$ cat src/rtl/cfg_resp_mux.sv
// cfg_resp_mux: merges cs and timeout responses, enforces one outstanding config request,
// and fences the port after a timeout while discarding and counting stale cs responses.
module cfg_resp_mux #(
  parameter int ADDR_WIDTH = 14,
  parameter int DATA_WIDTH = 32,
  parameter int RESP_WIDTH = 2,
  parameter logic [RESP_WIDTH-1:0] SLAVE_ERROR = 2'b10,
  parameter logic [DATA_WIDTH-1:0] TO_READDATA = 32'hFFFF_FFFF,
  parameter int DRAIN_CYCLES = 1024,
  parameter int CNT_WIDTH = 16
) (
  input  logic                  clk_i,
  input  logic                  rst_i,
  input  logic                  h_read_i,
  input  logic                  h_write_i,
  input  logic [ADDR_WIDTH-1:0] h_address_i,
  output logic                  h_waitrequest_o,
  output logic                  h_readdatavalid_o,
  output logic [DATA_WIDTH-1:0] h_readdata_o,
  output logic [RESP_WIDTH-1:0] h_resp_o,
  output logic                  h_writerespvalid_o,
  output logic                  cs_read_o,
  output logic                  cs_write_o,
  input  logic                  cs_waitrequest_i,
  input  logic                  cs_readdatavalid_i,
  input  logic [DATA_WIDTH-1:0] cs_readdata_i,
  input  logic [RESP_WIDTH-1:0] cs_resp_i,
  input  logic                  cs_writerespvalid_i,
  input  logic                  to_mux_sel_i,
  input  logic                  to_readdatavalid_i,
  input  logic                  to_writerespvalid_i,
  input  logic                  late_clr_i,
  output logic [CNT_WIDTH-1:0]  late_cnt_o,
  output logic                  late_sticky_o,
  output logic [CNT_WIDTH-1:0]  timeout_cnt_o,
  output logic [1:0]            state_o
);
  localparam int DW = $clog2(DRAIN_CYCLES + 1);
  localparam logic [DW-1:0] DRAIN_LOAD = DW'(DRAIN_CYCLES - 1);
  typedef enum logic [1:0] {IDLE = 2'd0, PEND = 2'd1, DRAIN = 2'd2} state_t;
  state_t state;
  logic is_write;
  logic [DW-1:0] drain_cnt;
  logic block, accept, cs_any, cs_match, cs_wrong, to_hit, to_fire, late_inc, rd_fwd, wr_fwd;
  logic unused_addr;
  assign unused_addr = ^h_address_i[ADDR_WIDTH-2:0];
  assign block = state != IDLE;
  assign cs_read_o = h_read_i & ~block;
  assign cs_write_o = h_write_i & ~block;
  assign h_waitrequest_o = cs_waitrequest_i | block;
  assign state_o = state;
  assign accept = (cs_read_o | cs_write_o) & ~cs_waitrequest_i;
  assign cs_any = cs_readdatavalid_i | cs_writerespvalid_i;
  assign cs_match = is_write ? cs_writerespvalid_i : cs_readdatavalid_i;
  assign cs_wrong = is_write ? cs_readdatavalid_i : cs_writerespvalid_i;
  assign to_hit = to_mux_sel_i & (to_readdatavalid_i | to_writerespvalid_i);
  // A matching cs response in the same cycle beats the timeout
  assign to_fire = (state == PEND) & ~cs_match & to_hit;
  assign late_inc = ((state == PEND) & cs_wrong) | ((state == DRAIN) & cs_any);
  assign rd_fwd = cs_readdatavalid_i & ((state == IDLE) | ((state == PEND) & ~is_write));
  assign wr_fwd = cs_writerespvalid_i & ((state == IDLE) | ((state == PEND) & is_write));
  always_ff @(posedge clk_i) begin
    if (rst_i) begin
      state <= IDLE;
      is_write <= 1'b0;
      drain_cnt <= '0;
      h_readdatavalid_o <= 1'b0;
      h_writerespvalid_o <= 1'b0;
      h_readdata_o <= '0;
      h_resp_o <= '0;
      late_cnt_o <= '0;
      late_sticky_o <= 1'b0;
      timeout_cnt_o <= '0;
    end else begin
      h_readdatavalid_o <= rd_fwd | (to_fire & ~is_write);
      h_writerespvalid_o <= wr_fwd | (to_fire & is_write);
      if (to_fire) begin
        h_readdata_o <= is_write ? '0 : TO_READDATA;
        h_resp_o <= SLAVE_ERROR;
      end else if (rd_fwd | wr_fwd) begin
        h_readdata_o <= cs_readdata_i;
        h_resp_o <= cs_resp_i;
      end
      if (to_fire && !(&timeout_cnt_o)) timeout_cnt_o <= timeout_cnt_o + CNT_WIDTH'(1);
      if (late_clr_i) late_cnt_o <= late_inc ? CNT_WIDTH'(1) : '0;
      else if (late_inc && !(&late_cnt_o)) late_cnt_o <= late_cnt_o + CNT_WIDTH'(1);
      late_sticky_o <= (late_sticky_o & ~late_clr_i) | late_inc;
      unique case (state)
        IDLE: if (accept && !h_address_i[ADDR_WIDTH-1]) begin
          state <= PEND;
          is_write <= cs_write_o;
        end
        PEND: if (cs_match) state <= IDLE;
        else if (to_hit) begin
          state <= DRAIN;
          drain_cnt <= DRAIN_LOAD;
        end
        DRAIN: if (cs_any || drain_cnt == '0) state <= IDLE;
        else drain_cnt <= drain_cnt - DW'(1);
        default: state <= IDLE;
      endcase
    end
  end
endmodule
$ cat config.mk
export PLATFORM = ihp-sg13g2
export DESIGN_NAME = cfg_resp_mux
export DESIGN_NICKNAME = d
export VERILOG_FILES = /design/src/rtl/cfg_resp_mux.sv
export SDC_FILE = /design/constraint.sdc
export NUM_CORES = 1
export LEC_CHECK = 0
export ABC_AREA = 0
export BUFFER_PORTS_ARGS = -buffer_cell sg13g2_buf_2
export CAP_MARGIN = 20
export CORE_ASPECT_RATIO = 1.1
export CORE_MARGIN = 20
export CORE_UTILIZATION = 40
export DETAILED_ROUTE_END_ITERATION = 7
export GPL_ROUTABILITY_DRIVEN = 0
export HOLD_SLACK_MARGIN = 0.06
export SLEW_MARGIN = 20
export SYNTH_ARGS = -nofsm -noshare
export SYNTH_HDL_FRONTEND = slang
export SYNTH_SLANG_ARGS = --single-unit
export TNS_END_PERCENT = 100
$ cat constraint.sdc
create_clock -name clk_i -period 2 [get_ports clk_i]
set_input_delay 0.4 -clock clk_i [delete_from_list [all_inputs] [get_ports clk_i]]
set_output_delay 0.4 -clock clk_i [all_outputs]
set_load 0.05 [all_outputs]
==> summary.md, run 1 <==
| Metric | Value |
|---|---|
| Outcome | complete, but fails checks |
| Violated checks | fanout limit |
| Min cycle time layout | 1.63 ns |
| Cells after synthesis | 499 |
| Crit end category | flip-flop |
| WP data required | 2.15 ns |
| Initial core utilization | approximately two fifths |
| Area Growth Syn to Fin | 28.6% |
| DR pass1 iterations | 4 |
| Share of layout cells above drive strength 1 | 20.1% |
| CTS Root Cell | buf_8 |
| Final period util | 81.3% |
| Final setup fails | 0 |
| GRT overflow | 0 |
| Largest fanout on the critical path | 8 |
| Worst Path Arrival | between 1.5 and 2 ns |
| Switching pwr | 0.000789 W |
| CTS tree | done |
| Skew final | between 0.002 and 0.003 ns |
| Worst Hold Path EP | late_sticky_o$_SDFF_PP0_ |
| Post-DP HPWL | 12300 um |
| RSZ-0062 raised after global routing | false |
| Post-CTS setup buffer count | 0 |
| Commonest cells after routing, fill and taps aside | 123 x buf_2, 91 x inv_1, 83 x dfrbpq_1, 83 x tiehi, 58 x a21oi_1 |
| Yosys top cell area share | about half |
| PnR worst setup slack | 0.374 ns |
| Vias per inst | 5.03 |
| #FFs+latches synth | 83 |
| Slowest cell delay on critical path | approximately 0.39 ns |
| Die Width | 176 um |
| Post-synth top area cell | dfrbpq_1 |
| Critical path buffers and inverters | 0 |
| Post-route non-filler standard cell count | 725 |
| Drt wl/cell | 21.6 um |
| Synth top area cells | dfrbpq_1 50%, mux2_1 8.7%, a21oi_1 6.5%, inv_1 5.2%, nor2_1 4.0% |
| Ports | 133 |
| VDD IR-drop max | around 6.6 mV |
| Largest net degree at the start of global routing | 17 |
| PwrDens | ~430 nW/um2 |
| Most used DFF post-synth | dfrbpq_1 |
| Row count | 38 |
| Min-delay src | rst_i |
| Clock slew at reported path FFs | 0.03 ns |
| Relative slew slack | 84.1% |
| Number of distinct library cells after synthesis | 33 |
| Total number of vias | 3646 |
| Min-Delay Path Depth | 2 |
| Crit-path cells | nor2b_1 -> nand2_1 -> o21ai_1 -> a21oi_1 -> nor3_1 |
| Worst skew pair latency | 0.29 ns |
| Comb pwr share | 7.9% |
| P_int | around 0.0037 W |
| Max Cap Viol | 0 |
| Max-fanout violation count | 1 |
| Hold_ws | 0.235 ns |
| # diodes | 0 |
| Most common cell after layout, fill and taps aside | buf_2 |
| Slowest-stage cell, CP | o21ai_1 |
| Die Y | roughly 190 um |
| Pre-CTS setup slack | between 0.3 and 0.4 ns |
| Synth warnings | 1 |
| Avg Cell Area, Syn | 16.3 um2 |
| Placed cells | 695 |
| Die area | 33400 um2 |
| Worst setup SP type | flip-flop |
| Clock sink count | 83 |
| Nets | 773 |
| First-pass GRT wire length | 24300 um |
| Final ANT Viol Nets | 0 |
| Final Max Tran Viols | 0 |
| Tap cells | 0 |
| FF-to-FF End | drain_cnt[1]$_SDFFE_PP0P_ |
| Final hold violation count | 0 |
| DRT iter0 DRCs | approximately 170 |
| H-tree Lvls | 4 |
| CTS Buf Count | 17 |
| TNS Setup | 0 ns |
| Vias in the first global route | approximately 3700 |
| Hold WC Path Type | in -> reg |
| Core Area | about 19000 um2 |
| Sequential area share after synthesis | around 50% |
| Clock share of power | 39.7% |
| Sw Ratio | 17.7% |
| DRT Wirelength | 15600 um |
| Fmax achieved | 615 MHz |
| IO Port Bufs | 119 |
| WS Path Type | reg -> reg |
| All-Layer GR Usage | 6.41% |
| R2R cell count | 5 |
| Worst Tran Pin Value | 0.399 ns |
| Cell leakage power | 612 nW |
| Worst reg-to-reg setup slack | 0.37 ns |
| Initial antenna violation count | 0 |
| Cell family with most CP delay | simple AND/OR/NAND/NOR gates |
| FF-to-FF Start | state_o[1]$_SDFFE_PP0P_ |
| Drt drc | 0 |
| CTS Buffer Depth | 2 |
| Post-CTS Hold Fix Bufs | 0 |
| Synthesized area | between 8000 and 9000 um2 |
| Tot Pwr | 0.00445 W |
| Reg power frac | 52.4% |
| CTS resizes | 0 |
## layout make-up
cell class	count	area, um2
tie	83	602
sequential	83	4070
multi-input combinational	301	3240
timing repair buffer	150	1310
clock buffer	17	749
fill	1124	8980
inverter	78	425
clock inverter	13	70.8
## synth_stat cells, types with 12 or more instances
master and number:
nor2_1 45, a21oi_1 58, xnor2_1 17, nor4_1 17, nand3_1 13, buf_2 12
buf_4 12, nor3_1 20, inv_1 78, mux2_1 39, dfrbpq_1 83, nand2_1 15
## power groups by stage
stage	Combinational (W)	Sequential [W]	Clock, W
3_3_place_gp	0.000350	0.00235	0
2_1_floorplan	0.000170	0.00244	0
4_1_cts	0.000357	0.00233	0.00181
5_1_grt	0.000387	0.00234	0.00188
3_5_place_dp	0.000356	0.00235	0
6_report	0.000354	0.00233	0.00177
## registers in the layout (all words and copies together), names as in the netlist
name / cells
drain_cnt: 11
is_write: 1
h_readdata_o: 32
late_cnt_o: 16
state_o: 2
h_resp_o: 2
h_writerespvalid_o: 1
h_readdatavalid_o: 1
timeout_cnt_o: 16
late_sticky_o: 1
## kinds of logic after synthesis
| kind of cell | Yosys count | share of synthesized area [%] |
|---|---|---|
| AOI/OAI and AO/OA | 72 | 8.18 |
| xor gates and xnor gates | 19 | 3.39 |
| buffers and inverters | 114 | 10.2 |
| DFF | 83 | 50.0 |
| muxes | 40 | 8.94 |
| other | 1 | 0.0892 |
| and+or+nand+nor | 170 | 19.3 |
## per-stage QoR
| stage | instance area [um2] | util (%) |
|---|---|---|
| final | 10500 | 53.8 |
| after global routing | 10500 | 53.8 |
| after CTS | 10500 | 53.8 |
| after detailed placement | 9640 | 49.6 |
| after global placement | 9640 | 49.6 |
| after floorplan | 8730 | - |
## layer usage
layer / up-vias / wire length, um / share of wire [%] / track usage, %
Metal5: - / 0 / 0 / 0
Metal4: 0 / 217 / 1.4 / 0.108
Metal1: 2048 / - / - / -
Metal2: 1567 / 9320 / 60 / 17.6
Metal3: 31 / 6110 / 39 / 8.97
## worst max-delay path by stage
stage	from	to	slack, ns	cells past startpoint
floorplan	cs_readdatavalid_i	timeout_cnt_o[13]$_SDFFE_PP0P_	0.65	7
global placement	to_readdatavalid_i	h_readdata_o[20]$_SDFFE_PP0P_	0.34	7
detailed placement	to_readdatavalid_i	h_readdata_o[17]$_SDFFE_PP0P_	0.31	7
CTS	state_o[1]$_SDFFE_PP0P_	drain_cnt[4]$_SDFFE_PP0P_	0.35	5
global route	state_o[1]$_SDFFE_PP0P_	late_cnt_o[8]$_SDFFE_PP0P_	0.14	6
finish	state_o[1]$_SDFFE_PP0P_	drain_cnt[1]$_SDFFE_PP0P_	0.37	5
Note: power is estimated with default switching activity, not from simulation.
==> run 2, diff against run 1 <==
--- a/config.mk
+++ b/config.mk
@@ -14,6 +14,7 @@
 export DETAILED_ROUTE_END_ITERATION = 7
 export GPL_ROUTABILITY_DRIVEN = 0
 export HOLD_SLACK_MARGIN = 0.06
+export PLACE_DENSITY = 0.66
 export SLEW_MARGIN = 20
 export SYNTH_ARGS = -nofsm -noshare
 export SYNTH_HDL_FRONTEND = slang
==> constraint.sdc (replaced) <==
create_clock -name clk_i -period 1.38 [get_ports clk_i]
set_input_delay 0.276 -clock clk_i [delete_from_list [all_inputs] [get_ports clk_i]]
set_output_delay 0.276 -clock clk_i [all_outputs]
set_load 0.05 [all_outputs]
==> summary.md, run 2 (same netlist as run 1, synthesis figures left out) <==
| Metric | Value |
|---|---|
| Max Cap Viol | 0 (unchanged) |
| Tap cells | 0 (unchanged) |
| Most Frequent Cell on Critical Path | buf_1 |
| Post-route non-filler standard cell count | 751 (+3.6%) |
| Die area | 33400 um2 (unchanged) |
| Largest fanout on the critical path | 8 (unchanged) |
| Min-Delay Path Depth | 2 (unchanged) |
| Min-delay src | rst_i |
| Crit-path cells | and3_1 -> nand3_1 -> buf_1 -> buf_1 -> nor4_1 -> xnor2_1 -> nor2_1 |
| Commonest cells after routing, fill and taps aside | 131 x buf_2, 91 x inv_1, 83 x tiehi, 82 x dfrbpq_1, 58 x a21oi_1 |
| Min cycle time layout | 1.28 ns (-0.344 ns) |
| DRT iter0 DRCs | 158 (-5.4%) |
| Cell family with most CP delay | simple AND/OR/NAND/NOR gates |
| Row count | 38 (unchanged) |
| Area after DPL | 9890 um2 (+2.6%) |
| WS Path Type | reg -> reg |
| Largest register by flop count | h_readdata_o |
| Final period util | 92.9% (+12 points) |
| # diodes | 0 (unchanged) |
| Final hold violation count | 0 (unchanged) |
| Vias in the first global route | 3973 (+6.7%) |
| Outcome | complete, but fails checks |
| Initial antenna violation count | 0 (unchanged) |
| Hold WC Path Type | in -> reg |
| GRT overflow | 0 (unchanged) |
| Violated checks | fanout limit |
| All-Layer GR Usage | 6.66% (+0.25 points) |
| Max-fanout violation count | 1 (unchanged) |
| Core Area | 19400 um2 (unchanged) |
| H-tree Lvls | 4 (unchanged) |
| CTS Root Cell | buf_8 |
| Critical path buffers and inverters | 2 (+2) |
| Final setup fails | 0 (unchanged) |
| Design area | 10800 um2 (+2.9%) |
| Slowest cell delay on critical path | 0.22 ns (-0.17 ns) |
| Fillers | 1097 (-2.4%) |
| Crit end category | flip-flop |
| Largest regs | h_readdata_o: 32 flops, late_cnt_o: 16 flops, timeout_cnt_o: 16 flops |
| Share of layout cells above drive strength 1 | 22.0% (+1.8 points) |
| Cell leakage power | 601 nW (-1.8%) |
| Critical Path Stages | 7 (+2) |
| Total number of vias | 3750 (+2.9%) |
| Nets | 799 (+3.4%) |
| Largest net degree at the start of global routing | 17 (unchanged) |
| Clock slew at reported path FFs | 0.03 ns (about the same) |
| FF-to-FF Start | late_cnt_o[1]$_SDFFE_PP0P_ |
| CTS Buf Count | 17 (unchanged) |
| IO Port Bufs | 119 (unchanged) |
| PwrDens | 601 nW/um2 (+41%) |
| Vias per inst | 4.99 (-0.71%) |
| RSZ-0062 raised after global routing | false |
| DR pass1 iterations | 4 (unchanged) |
| Worst setup SP type | flip-flop |
| Drt wl/cell | 21.5 um (-0.46%) |
| Relative slew slack | 89.2% (+5.1 points) |
| Post-DP HPWL | 13000 um (+5.9%) |
| Slowest-stage cell, CP | dfrbpq_1 |
| Finished Core Util | 55.4% (+1.6 points) |
| WP data required | 1.56 ns (-0.59 ns) |
| Placed cells | 718 (+3.3%) |
| Final ANT Viol Nets | 0 (unchanged) |
| DRT Wirelength | 16100 um (+3.1%) |
| VDD IR-drop max | 8.60 mV (+30%) |
| Initial core utilization | 41.9% (unchanged) |
| First-pass GRT wire length | 25700 um (+5.8%) |
| Worst skew pair latency | 0.29 ns (about the same) |
| Most common cell after layout, fill and taps aside | buf_2 |
| Area Growth Syn to Fin | 32.3% |
| Worst Tran Pin Value | 0.270 ns (-0.129 ns) |
| CTS tree | done |
| Max FFs per register | 32 (unchanged) |
| Hold_ws | 0.140 ns (-0.0950 ns) |
| Ports | 133 (unchanged) |
| Final Max Tran Viols | 0 (unchanged) |
| Drt drc | 0 (unchanged) |
| CTS Buffer Depth | 2 (unchanged) |
| Die Width | 176 um (unchanged) |
| Clock sink count | 83 (unchanged) |
| Worst reg-to-reg setup slack | 0.1 ns (-0.28 ns) |
| Die Y | 190 um (unchanged) |
| Worst Path Arrival | 1.46 ns (-0.32 ns) |
| Fmax achieved | 780 MHz (+27%) |
| Skew final | 0.00682 ns (+0.00388 ns) |
| Worst Hold Path EP | late_sticky_o$_SDFF_PP0_ |
| FF-to-FF End | late_cnt_o[10]$_SDFFE_PP0P_ |
| R2R cell count | 7 (+2) |
## run 2: worst reg2reg max path, stage delays in order (launching register included)
cell and delay, ns:
dfrbpq_1 0.22, and3_1 0.19, nand3_1 0.10, buf_1 0.16
buf_1 0.12, nor4_1 0.18, xnor2_1 0.13, nor2_1 0.06
## run 2: area by class of cell
type / count / area (um2) / share of cell area, %
multi-input combinational: 301 / 3260 / 30.2
clock buffer: 17 / 749 / 6.96
clock inverter: 13 / 70.8 / 0.657
tie: 83 / 602 / 5.59
timing repair buffer: 176 / 1590 / 14.8
inverter: 78 / 425 / 3.94
sequential: 83 / 4070 / 37.8
## run 2: worst max path at each step
stage	start	end	slack, ns
final	late_cnt_o[1]$_SDFFE_PP0P_	late_cnt_o[10]$_SDFFE_PP0P_	0.1
after global routing	is_write$_SDFFE_PP0P_	h_resp_o[1]$_SDFFE_PP0P_	0.008
after detailed placement	cs_readdatavalid_i	h_readdata_o[21]$_SDFFE_PP0P_	-0.02
after CTS	is_write$_SDFFE_PP0P_	h_readdata_o[21]$_SDFFE_PP0P_	0.02
after floorplan	state_o[1]$_SDFFE_PP0P_	late_cnt_o[11]$_SDFFE_PP0P_	0.03
after global placement	cs_writerespvalid_i	h_readdata_o[7]$_SDFFE_PP0P_	0.008
## run 2: where the power goes
group	total (W)	internal, W	switching [W]
clock network	0.00255	0.00176	0.000792
registers	0.00338	0.00335	0.0000271
logic	0.000536	0.000211	0.000325
## run 2: metrics by stage
stage / worst slack (ns) / setup TNS [ns] / power, W
floorplan: 0.0320 / 0 / 0.00378
global placement: 0.00751 / 0 / 0.00393
detailed placement: -0.0233 / -0.238 / 0.00395
CTS: 0.0235 / 0 / 0.00654
global route: 0.00829 / 0 / 0.00668
finish: 0.0984 / 0 / 0.00647
## run 2: metal layers
metal,part of all wire (%),global-route usage (%),routed length [um]
Metal2,60,18.3,9630
Metal5,0,0,0
Metal3,39,9.37,6320
Metal4,1.2,0,189
## run 2: timing repair
action | 4_1_cts | 5_1_grt
setup endpoints to repair | 0 | 42
gates resized for setup | 0 | 6
hold buffers | 0 | 0
setup buffers | 0 | 3
endpoints found under the hold margin | 0 | 0
==> run 3, diff against run 2 <==
--- a/config.mk
+++ b/config.mk
@@ -8,13 +8,15 @@
 export ABC_AREA = 0
 export BUFFER_PORTS_ARGS = -buffer_cell sg13g2_buf_2
 export CAP_MARGIN = 20
+export CELL_PAD_IN_SITES_DETAIL_PLACEMENT = 0
+export CELL_PAD_IN_SITES_GLOBAL_PLACEMENT = 1
 export CORE_ASPECT_RATIO = 1.1
 export CORE_MARGIN = 20
 export CORE_UTILIZATION = 40
 export DETAILED_ROUTE_END_ITERATION = 7
 export GPL_ROUTABILITY_DRIVEN = 0
 export HOLD_SLACK_MARGIN = 0.06
-export PLACE_DENSITY = 0.66
+export PLACE_DENSITY_LB_ADDON = 0.1
 export SLEW_MARGIN = 20
 export SYNTH_ARGS = -nofsm -noshare
 export SYNTH_HDL_FRONTEND = slang
==> constraint.sdc (replaced) <==
create_clock -name clk_i -period 1.6 [get_ports clk_i]
set_input_delay 0.32 -clock clk_i [delete_from_list [all_inputs] [get_ports clk_i]]
set_output_delay 0.32 -clock clk_i [all_outputs]
set_load 0.05 [all_outputs]
==> summary.md, run 3 (same netlist as run 1, synthesis figures left out) <==
| Metric | Value |
|---|---|
| Outcome | complete, but fails checks |
| Clock share of power | 39.7% (+0.2 points) |
| Core Area | 19400 um2 (unchanged) |
| Relative slew slack | 86.0% (-3.2 points) |
| Comb pwr share | 8.1% (-0.2 points) |
| H-tree Lvls | 4 (unchanged) |
| Worst Path Arrival | 1.61 ns (+0.15 ns) |
| WP data required | 1.78 ns (+0.22 ns) |
| Min-Delay Path Depth | 2 (unchanged) |
| Largest net degree at the start of global routing | 17 (unchanged) |
| Reg power frac | 52.3% (about the same) |
| Final hold violation count | 0 (unchanged) |
| Switching pwr | 0.000997 W (-13%) |
| WS Path Type | reg -> reg |
| Worst Tran Pin Value | 0.351 ns (+0.0812 ns) |
| Cell leakage power | 604 nW (+0.44%) |
| Post-DP HPWL | 13000 um (about the same) |
| Vias in the first global route | 3943 (-0.76%) |
| Skew final | 0.00461 ns (-0.00220 ns) |
| Area Growth Syn to Fin | 29.2% |
| Worst skew pair latency | 0.30 ns (about the same) |
| DRT iter0 DRCs | 159 (+0.63%) |
| CTS resizes | 0 (unchanged) |
| Final ANT Viol Nets | 0 (unchanged) |
| # diodes | 0 (unchanged) |
| Final Max Tran Viols | 0 (unchanged) |
| CTS Buf Count | 17 (unchanged) |
| Max FFs per register | 32 (unchanged) |
| Largest regs | h_readdata_o: 32 flops, late_cnt_o: 16 flops, timeout_cnt_o: 16 flops |
| Commonest cells after routing, fill and taps aside | 130 x buf_2, 91 x inv_1, 83 x dfrbpq_1, 83 x tiehi, 58 x a21oi_1 |
| Nets | 778 (-2.6%) |
| Worst setup SP type | flip-flop |
| Final setup fails | 0 (unchanged) |
| Tap cells | 0 (unchanged) |
| CTS tree | done |
| All-Layer GR Usage | 6.83% (+0.17 points) |
| Violated checks | fanout limit |
| Max Cap Viol | 0 (unchanged) |
| Placed cells | 700 (-2.5%) |
| CTS Buffer Depth | 2 (unchanged) |
| Largest fanout on the critical path | 8 (unchanged) |
| TNS Setup | 0 ns (unchanged) |
| Most common cell after layout, fill and taps aside | buf_2 |
| Max-fanout violation count | 1 (unchanged) |
| Post-route non-filler standard cell count | 730 (-2.8%) |
| PwrDens | 531 nW/um2 (-12%) |
| Clock slew at reported path FFs | 0.03 ns (about the same) |
| RSZ-0062 raised after global routing | false |
| GRT overflow | 0 (unchanged) |
| P_int | 0.00458 W (-14%) |
| First-pass GRT wire length | 25800 um (+0.39%) |
| Share of layout cells above drive strength 1 | 21.0% (-1.0 points) |
| Largest register by flop count | h_readdata_o |
| IO Port Bufs | 119 (unchanged) |
| Initial antenna violation count | 0 (unchanged) |
| Row count | 38 (unchanged) |
| DRT Wirelength | 16500 um (+2.1%) |
| Fmax achieved | 696 MHz (-11%) |
| Final period util | 89.8% (-3.0 points) |
| Ports | 133 (unchanged) |
| CTS Root Cell | buf_8 |
| Min cycle time layout | 1.44 ns (+0.156 ns) |
| Drt wl/cell | 22.6 um (+5.0%) |
| Total number of vias | 3682 (-1.8%) |
| VDD IR-drop max | 19.3 mV (+120%) |
| Die Width | 176 um (unchanged) |
| Fillers | 1155 (+5.3%) |
| Crit end category | flip-flop |
| Vias per inst | 5.04 (+1.0%) |
| R2R cell count | 7 (unchanged) |
| Sw Ratio | 17.9% (+0.19 points) |
| Initial core utilization | 41.9% (unchanged) |
| Post-CTS Hold Fix Bufs | 0 (unchanged) |
| Post-CTS setup buffer count | 0 (unchanged) |
| Die area | 33400 um2 (unchanged) |
| DR pass1 iterations | 4 (unchanged) |
| Drt drc | 0 (unchanged) |
| Die Y | 190 um (unchanged) |
| Clock sink count | 83 (unchanged) |
| Hold WC Path Type | in -> reg |
run 3: cell count changes in the layout (fill, tap and decap cells not counted), sizes merged:
cell  before  now
buf      193  172
run 3: worst max-delay path, stage by stage (launching register included):
cell and delay, ns:
dfrbpq_1 0.28, mux2_2 0.24, or3_1 0.20, buf_2 0.14
buf_1 0.09, nor4_1 0.19, xnor2_1 0.13, nor2_1 0.05
run 3: cell type report:
cell class	instances	area (um2)	area share, %
tie cells	83	602	5.73
repair buffers	155	1360	12.9
clock buffers	17	749	7.13
flip-flops and latches	83	4070	38.7
clock inverters	13	70.8	0.673
inverters	78	425	4.04
multi-input cells	301	3240	30.8
run 3: final timing paths:
kind,to,startpoint,slack (ns)
setup / recovery,timeout_cnt_o[9]$_SDFFE_PP0P_,is_write$_SDFFE_PP0P_,0.16
hold / removal,timeout_cnt_o[8]$_SDFFE_PP0P_,rst_i,0.20
setup reg to reg,timeout_cnt_o[9]$_SDFFE_PP0P_,is_write$_SDFFE_PP0P_,0.16
hold reg to reg,drain_cnt[10]$_SDFFE_PP0P_,drain_cnt[10]$_SDFFE_PP0P_,0.27
run 3: power by group through the flow:
stage                     registers (W)  logic (W)  clock network, W
final                           0.00292   0.000449           0.00221
after global routing            0.00292   0.000491           0.00234
after CTS                       0.00292   0.000453           0.00225
after detailed placement        0.00294   0.000450                 0
after global placement          0.00294   0.000444                 0
after floorplan                 0.00304   0.000213                 0
run 3: through the flow:
stage          instance area, um2  util, %  hold slack [ns]  power, W  worst slack, ns
3_3_place_gp                 9690     49.8            0.272   0.00338            0.115
4_1_cts                     10500     54.1            0.191   0.00562            0.157
2_1_floorplan                8730        -            0.253   0.00326            0.252
3_5_place_dp                 9690     49.8            0.271   0.00339           0.0851
5_1_grt                     10500     54.1            0.203   0.00575           0.0720
6_report                    10500     54.1            0.203   0.00558            0.163
run 3: metal layers:
layer	track usage (%)	wire length, um	vias up
Metal5	0	0	-
Metal4	0	82	0
Metal3	9.80	6590	20
Metal2	18.5	9800	1602
Metal1	-	-	2060
